--- src/rtl/mem_bus_arbiter.sv ---
// ============================================================================
// Module  : mem_bus_arbiter
// Brief   : Two-port round-robin arbiter and address/data mux for a
//           single-port memory, with hold limit and per-port read-valid.
// Revision: 1.0
// ============================================================================
`default_nettype none

module mem_bus_arbiter #(
  parameter int AWIDTH   = 5,
  parameter int DWIDTH   = 8,
  parameter int MAX_HOLD = 8
) (
  input  logic              clk,
  input  logic              rst,
  input  logic              req0,
  input  logic              we0,
  input  logic [AWIDTH-1:0] addr0,
  input  logic [DWIDTH-1:0] wdata0,
  output logic              gnt0,
  output logic              rvalid0,
  input  logic              req1,
  input  logic              we1,
  input  logic [AWIDTH-1:0] addr1,
  input  logic [DWIDTH-1:0] wdata1,
  output logic              gnt1,
  output logic              rvalid1,
  output logic [AWIDTH-1:0] mem_addr,
  output logic [DWIDTH-1:0] mem_wdata,
  output logic              mem_rd,
  output logic              mem_wr,
  input  logic [DWIDTH-1:0] mem_rdata,
  output logic [DWIDTH-1:0] rdata
);

  localparam int              HCW       = (MAX_HOLD > 1) ? $clog2(MAX_HOLD) : 1;
  localparam logic [HCW-1:0]  HOLD_LAST = HCW'(MAX_HOLD - 1);

  localparam logic [1:0] S_IDLE = 2'd0;
  localparam logic [1:0] S_G0   = 2'd1;
  localparam logic [1:0] S_G1   = 2'd2;

  logic [1:0]     state, state_nxt;
  logic [HCW-1:0] hold_cnt, hold_nxt;
  logic           last, last_nxt;
  logic           hold_done;

  assign hold_done = (hold_cnt == HOLD_LAST);

  // State register; read-valid tracks the strobe issued in the previous cycle
  always_ff @(posedge clk or negedge rst) begin
    if (!rst) begin
      state    <= S_IDLE;
      hold_cnt <= '0;
      last     <= 1'b1;
      rvalid0  <= 1'b0;
      rvalid1  <= 1'b0;
    end else begin
      state    <= state_nxt;
      hold_cnt <= hold_nxt;
      last     <= last_nxt;
      rvalid0  <= gnt0 & req0 & ~we0;
      rvalid1  <= gnt1 & req1 & ~we1;
    end
  end

  always_comb begin
    state_nxt = state;
    case (state)
      S_IDLE: begin
        if (req0 && req1)  state_nxt = last ? S_G0 : S_G1;
        else if (req0)     state_nxt = S_G0;
        else if (req1)     state_nxt = S_G1;
      end
      S_G0: begin
        if (!req0)                 state_nxt = req1 ? S_G1 : S_IDLE;
        else if (req1 && hold_done) state_nxt = S_G1;
      end
      S_G1: begin
        if (!req1)                 state_nxt = req0 ? S_G0 : S_IDLE;
        else if (req0 && hold_done) state_nxt = S_G0;
      end
      default: state_nxt = S_IDLE;
    endcase

    // Counter keeps running while the other port is idle so a reached limit
    // forces a switch as soon as it starts requesting.
    hold_nxt = hold_cnt;
    if (state_nxt != state)
      hold_nxt = '0;
    else if (state != S_IDLE && !hold_done)
      hold_nxt = hold_cnt + 1'b1;

    last_nxt = last;
    if (state_nxt == S_G0 && state != S_G0) last_nxt = 1'b0;
    if (state_nxt == S_G1 && state != S_G1) last_nxt = 1'b1;
  end

  always_comb begin
    gnt0      = (state == S_G0);
    gnt1      = (state == S_G1);
    mem_rd    = (gnt0 & req0 & ~we0) | (gnt1 & req1 & ~we1);
    mem_wr    = (gnt0 & req0 &  we0) | (gnt1 & req1 &  we1);
    mem_addr  = '0;
    mem_wdata = '0;
    if (gnt0) begin
      mem_addr  = addr0;
      mem_wdata = wdata0;
    end else if (gnt1) begin
      mem_addr  = addr1;
      mem_wdata = wdata1;
    end
    rdata = mem_rdata;
  end

endmodule

`default_nettype wire

--- config.mk ---
export PLATFORM = ihp-sg13g2
export DESIGN_NAME = mem_bus_arbiter
export DESIGN_NICKNAME = d
export VERILOG_FILES = /design/src/rtl/mem_bus_arbiter.sv
export SDC_FILE = /design/constraint.sdc
export NUM_CORES = 1
export LEC_CHECK = 0
export BUFFER_PORTS_ARGS = -buffer_cell sg13g2_buf_2
export CAP_MARGIN = 20
export CORE_AREA = 35 35 98 101
export CTS_CLUSTER_DIAMETER = 100
export DETAILED_ROUTE_END_ITERATION = 10
export DIE_AREA = 0 0 133 136
export PLACE_DENSITY = 0.79
export SLEW_MARGIN = 20
export SYNTH_ARGS = -nofsm -noshare
export SYNTH_HDL_FRONTEND = slang
export SYNTH_SLANG_ARGS = --single-unit
--- constraint.sdc ---
create_clock -name clk -period 0.9 [get_ports clk]
set_input_delay 0.045 -clock clk [delete_from_list [all_inputs] [get_ports clk]]
set_output_delay 0.045 -clock clk [all_outputs]
set_load 0.05 [all_outputs]
==> impl_metrics.yaml, run 1 <==
run_status:
  status: "finished, violations left"
  violations: "setup timing"
pwr:
  leakage_uw: 0.129
  p_sw_frac: 0.354
  p_switching_uw: 535
  clkPwrFrac: 0.091
  power.density_mw_per_mm2: 715
  vdd_ir_drop_max_mv: 6.04
  seq_power_share: 0.375
  comb_power_share: 0.534
  p_int_uw: 976
clocking:
  clkLatencyLatePin_ns: 0.15
  htreeDepth: 1
  cts_tree: "done"
  clock_sinks: 8
  ctsRootBufferMaster: "buf_2"
  clk_pin_slew_worst_paths_ns: 0.05
  numCtsBuffers: 3
  holdBufCountCts: 0
  clockBufferDepth: 2
drt:
  metal3_length_mm: 3.12
  via_per_inst: 5.83
  routed.top_layer: "Metal4"
  wirelength_mm: 5.30
  wl_per_cell_um: 32.5
  wl_metal4_um: 168
  metal2_length_mm: 2.02
  drtIter0Drc: 38
  vias: 951
  dr.pass1.iters: 4
  post-route-drc-count: 0
  ant_nets: 0
finish:
  diodes: 0
  final_nets: 205
  utilization: 0.555
  final_common_cell: "buf_2"
  drive_gt1_frac: 0.491
  area_growth_pct: 55.2
  final_cell_mix: "buf_2, buf_8, a22oi_1"
  nFillCells: 208
grt:
  grt_pass1_wl_mm: 6.78
  grt_pass1_vias: 908
  grt_max_degree: 9
  antenna_found_initial: 0
  grt_overflow_total: 0
  grt_util_all_layers: 0.0363
placement:
  io_buffers: 50
  place_congestion: 0.612
  dp.final_hpwl_mm: 4.14
sta:
  hold_slack_ns: 0.0322
  rsz0062_at_grt: "yes"
  slew_viol_final: 0
  slew_headroom: 0.949
  drv_fanout: 0
  worstMarginPinSlew_ns: 0.128
  min_period_ns: 0.941
  setup_viol: 12
  fin_skew_ns: 0.00135
  hold_viol: 0
  period_share: 1.05
  fmax_mhz: 1060
  finalWorstSetupSlack_ns: -0.0407
floorplan:
  dieHeight_um: 136
  io_pins: 67
  initial_core_util: 0.358
  dieArea_mm2: 0.0181
  core-area_mm2: 0.00380
  row_count: 16
  die_w_um: 133
  tap_cells: 0
job:
  max_cap_violations: 0
synth:
  avgSynthCellArea_um2: 12.8
  synth-seq-cells: 8
  synth_nets: 146
  synthDominantAreaCellType: "dfrbpq_1"
  netlist.area_leader.share: 0.288
  synth_area_leaders: "dfrbpq_1, a22oi_1, buf_16"
  syn-cell-area_mm2: 0.00136
  yosysWarnings: 1
  synth.yosys.seq_area_share: 0.288
  synthDistinctLibCells: 23
  syn_inst: 106
min_path:
  worstHoldPathCells: 2
  holdCritPathClass: "input pin to register"
critical_path:
  r2r_cells: 6
  crit_type: "register to primary output"
  cp_data_arrival_time_ns: 0.90
  r2r_slack_ns: 0.01
  endpoint_kind: "primary output"
  cp-start-kind: "register"
  critPathMaxFanout: 8
  worstPathRequired_ns: 0.85
## what timing repair did
item | 4_1_cts | 5_1_grt
pin swaps | 3 | 11
gates cloned | 0 | 0
gates resized for setup | 30 | 15
setup endpoints to repair | 16 | 21
setup buffers | 6 | 1
## metal layers
| metal | GRT usage | vias to the layer above |
|---|---|---|
| Metal5 | 0 | - |
| Metal4 | 0.000507 | 0 |
| Metal3 | 0.0778 | 36 |
| Metal2 | 0.0647 | 440 |
| Metal1 | - | 475 |
## cell usage after synthesis (all sizes together)
master and count:
a21oi 8, a221oi 2, a22oi 14, and2 1, and3 1, buf 16
dfrbpq 8, inv 18, nand2 3, nand3 3, nand3b 2, nand4 1
nor2 6, nor2b 3, nor3 3, nor4 1, o21ai 13, or2 2
xor2 1
## critical path, stage by stage (launching register included)
cell and delay (ns):
dfrbpq_2 0.21, buf_8 0.08, nor2_2 0.11, buf_8 0.11, a22oi_1 0.08, inv_2 0.06, buf_8 0.09
## cells by family after synthesis
logic type | count (synthesis) | synth area share
DFF | 8 | 0.288
AOI/OAI and AO/OA | 37 | 0.273
buffers and inverters | 34 | 0.248
xor gates and xnor gates | 1 | 0.0107
and+or+nand+nor | 26 | 0.180
## power by group through the flow
stage / Sequential (uW) / Combinational (uW) / Clock (uW)
after floorplan: 568 / 455 / 0
after global placement: 563 / 568 / 0
after detailed placement: 566 / 578 / 0
after CTS: 565 / 702 / 143
after global routing: 569 / 843 / 156
final: 566 / 807 / 138
## per-stage QoR
step | setup WS [ns] | total power, uW | cells | TNS [ns] | cell area, um2
floorplan | 0.00369 | 1020 | 106 | 0 | 1380
global placement | 0.0717 | 1130 | 153 | 0 | 1710
detailed placement | 0.0189 | 1140 | 153 | 0 | 1710
CTS | -0.0108 | 1410 | 162 | -0.0178 | 1960
global route | -0.0785 | 1570 | 163 | -0.933 | 2110
finish | -0.0407 | 1510 | 163 | -0.140 | 2110
## area by class of cell
| type | instances | area (um2) | share of cell area |
|---|---|---|---|
| Multi-Input combinational cell | 64 | 653 | 0.309 |
| Sequential cell | 8 | 396 | 0.187 |
| Clock buffer | 3 | 27.2 | 0.0129 |
| Timing Repair Buffer | 70 | 920 | 0.436 |
| Inverter | 18 | 116 | 0.0550 |
## worst paths after layout
path	to	startpoint
worst max-delay path	mem_wdata[0]	state[1]
worst min-delay path	rvalid1	we1
worst max register to register	hold_cnt[1]	state[1]
worst min register to register	hold_cnt[2]	hold_cnt[2]
max in group asynchronous	rvalid1	rst
min in group asynchronous	state[1]	rst
## sequential cells by signal, summed over array words and instances (netlist names)
register  cells
rvalid0       1
hold_cnt      3
last          1
state         2
rvalid1       1
Power figures use the tool's default switching activity.
==> inputs of run 2 (changes only) <==
==> config.mk (replaced) <==
export PLATFORM = ihp-sg13g2
export DESIGN_NAME = mem_bus_arbiter
export DESIGN_NICKNAME = d
export VERILOG_FILES = /design/src/rtl/mem_bus_arbiter.sv
export SDC_FILE = /design/constraint.sdc
export NUM_CORES = 1
export LEC_CHECK = 0
export ABC_AREA = 1
export BUFFER_PORTS_ARGS = -buffer_cell sg13g2_buf_2
export CAP_MARGIN = 20
export CORE_MARGIN = 35
export CORE_UTILIZATION = 30
export CTS_CLUSTER_DIAMETER = 100
export DETAILED_ROUTE_END_ITERATION = 10
export PLACE_DENSITY = 0.72
export SLEW_MARGIN = 20
export SYNTH_ARGS = -nofsm -noshare
export SYNTH_HDL_FRONTEND = slang
export SYNTH_SLANG_ARGS = --single-unit
export TNS_END_PERCENT = 30
==> run 2 against run 1 <==
  * Fmax shrank 1.4%
  * Highest routed layer unchanged
  * Via count shrank 10%
  * Sequential share of layout area is 1.8 points higher
  * Die area is 0.68% lower
  * Non-clock buffer count is 10 lower
  * Critical path type is now register to register
  * Critical path depth grew 3
  * Synthesized cell count up 6.6%
  * Register-to-register slack worse by 0.06 ns
  * Global-route usage fell by 0.38 points
  * Core utilization down 5.1 points
  * Total power rose by 83%
  * Clock-buffer cell count stayed put
  * The flow still finishes with violations (setup timing)
==> impl_metrics.yaml, run 2 <==
synth:
  synth_nets: 153
  synthTopCellsByCount: "nand2_1, inv_1, o21ai_1, buf_1, nor2_1"
  avgSynthCellArea_um2: 10.9
  synth-seq-cells: 8
  synthDistinctLibCells: 18
  syn_inst: 113
  yosysMostFrequentCell: "nand2_1"
  synth_area_leaders: "dfrbpq_1, nand2_1, o21ai_1"
  synthDominantAreaCellType: "dfrbpq_1"
  netlist.area_leader.share: 0.319
  synthFlopType: "dfrbpq_1"
  syn-cell-area_mm2: 0.00123
  yosysWarnings: 1
  synth.yosys.seq_area_share: 0.319
floorplan:
  initial_core_util: 0.319
  die_w_um: 134
  tap_cells: 0
  core-area_mm2: 0.00386
  io_pins: 67
  row_count: 16
  dieHeight_um: 134
  dieArea_mm2: 0.0180
critical_path:
  path_cells: "inv_4 -> nor2_2 -> buf_1 -> inv_2 -> a21oi_2 -> nand2_2 -> a21oi_2 -> nor2_2 -> nor2b_1"
  critPathMaxFanout: 4
  cp_num_buf_inv: 3
  cp-start-kind: "register"
  cp_data_arrival_time_ns: 0.99
  critPathSlowestCell: "dfrbpq_2"
  worstPathRequired_ns: 0.93
  endpoint_kind: "register"
  crit_type: "register to register"
  slowest_delay_ns: 0.20
  crit_family: "simple AND/OR/NAND/NOR gates"
finish:
  final_cell_mix: "buf_2, nand2_2, inv_1"
  top_regs: "hold_cnt (3), state (2)"
  drive_gt1_frac: 0.560
  largest_reg_flops: 3
  area_growth_pct: 58.4
  final_nets: 208
  fin_cells: 166
  regMostFlops: "hold_cnt"
  diodes: 0
  final_common_cell: "buf_2"
pwr:
  power.density_mw_per_mm2: 1420
  p_int_uw: 1470
  p_sw_frac: 0.469
  vdd_ir_drop_max_mv: 8.51
  clkPwrFrac: 0.049
  seq_power_share: 0.260
  comb_power_share: 0.691
  leakage_uw: 0.134
  total_power_uw: 2770
  p_switching_uw: 1300
sta:
  fmax_mhz: 1050
  slew_viol_final: 0
  fin_skew_ns: 0.000578
  period_share: 1.06
  setup_viol: 19
  worstMarginPinSlew_ns: 0.150
  hold_viol: 0
  finalWorstSetupSlack_ns: -0.0545
  drv_fanout: 0
  rsz0062_at_grt: "yes"
  min_period_ns: 0.954
  final.setup.tns_ns: -0.549
  slew_headroom: 0.940
placement:
  place_congestion: 0.598
  io_buffers: 50
  dp.final_hpwl_mm: 3.84
  dp_cells: 159
drt:
  vias: 856
  post-route-drc-count: 0
  dr.pass1.iters: 4
  via_per_inst: 5.16
  wl_per_cell_um: 28.0
  ant_nets: 0
  drtIter0Drc: 62
  wirelength_mm: 4.65
run_status:
  violations: "setup timing"
  status: "finished, violations left"
grt:
  grt_max_degree: 9
  grt_pass1_vias: 814
  grt_overflow_total: 0
  grt_util_all_layers: 0.0325
  antenna_found_initial: 0
  grt_pass1_wl_mm: 6.03
clocking:
  clockBufferDepth: 2
  cts_tree: "done"
  ctsRootBufferMaster: "buf_2"
  htreeDepth: 1
  clk_pin_slew_worst_paths_ns: 0.05
  clkLatencyLatePin_ns: 0.15
  numCtsBuffers: 3
  clock_sinks: 8
min_path:
  holdCritPathClass: "input pin to register"
job:
  max_cap_violations: 0
==> run 2: changes by cell type after synthesis, sizes merged, moves of 2 or more <==
cell    delta
nand2     +26
buf        -6
o21ai      +4
a22oi     -14
a21oi      -3
inv        +3
a221oi     -2
nor2       +4
nor3       +2
==> run 2: worst paths after layout <==
path	startpoint	endpoint	slack [ns]	cells past startpoint
max in group asynchronous	rst	rvalid0	0.73	1
worst max-delay path	state[1]	last	-0.05	9
worst min-delay path	we1	rvalid1	0.02	2
worst max register to register	state[1]	last	-0.05	9
min in group asynchronous	rst	state[1]	0.15	1
worst min register to register	last	last	0.30	2
==> run 2: power groups by stage <==
stage / clock network, uW / registers, uW / logic (uW)
final: 136 / 721 / 1910
after CTS: 142 / 715 / 1760
after global routing: 158 / 727 / 2030
after floorplan: 0 / 740 / 1090
after global placement: 0 / 732 / 1470
after detailed placement: 0 / 737 / 1490
==> run 2: layout make-up <==
class	count	area, um2
sequential	8	399
inverter	21	123
fill	236	1910
timing repair buffer	60	691
clock buffer	3	27.2
multi-input combinational	74	708
==> run 2: what timing repair did <==
| action | in CTS | in global routing |
|---|---|---|
| cloned | 0 | 0 |
| setup buffers | 2 | 2 |
| hold buffers | 0 | 0 |
| setup endpoints to repair | 19 | 19 |
| pin swaps | 4 | 2 |
| gates resized for setup | 26 | 22 |
==> run 2: cells by family (layout without fill, tap and decap cells) <==
group / count (synthesis) / in the layout / synth area share
simple gates: 52 / 52 / 0.353
buf+inv: 31 / 84 / 0.158
compound gates: 22 / 22 / 0.171
flops: 8 / 8 / 0.319
==> run 2: routing by layer <==
metal	vias to the layer above	GRT usage	wire length [um]
Metal1	457	-	-
Metal3	22	0.0533	2020
Metal4	0	0.000754	70
Metal5	-	0	0
Metal2	377	0.0784	2560
==> run 2: stage by stage <==
stage / setup slack [ns] / hold WS, ns / area [um2] / util
floorplan: 0.0111 / 0.108 / 1250 / -
global placement: 0.00662 / 0.0902 / 1660 / 0.430
detailed placement: -0.000520 / 0.0902 / 1660 / 0.430
CTS: -0.0380 / 0.0215 / 1840 / 0.476
global route: -0.108 / 0.00639 / 1950 / 0.505
finish: -0.0545 / 0.0232 / 1950 / 0.505
==> run 2: worst reg2reg max path, delay by kind of cell, from the launching register on <==
kind	cells	stage delay, ns
flops	1	0.20
simple gates	4	0.29
buf+inv	3	0.17
compound gates	2	0.17
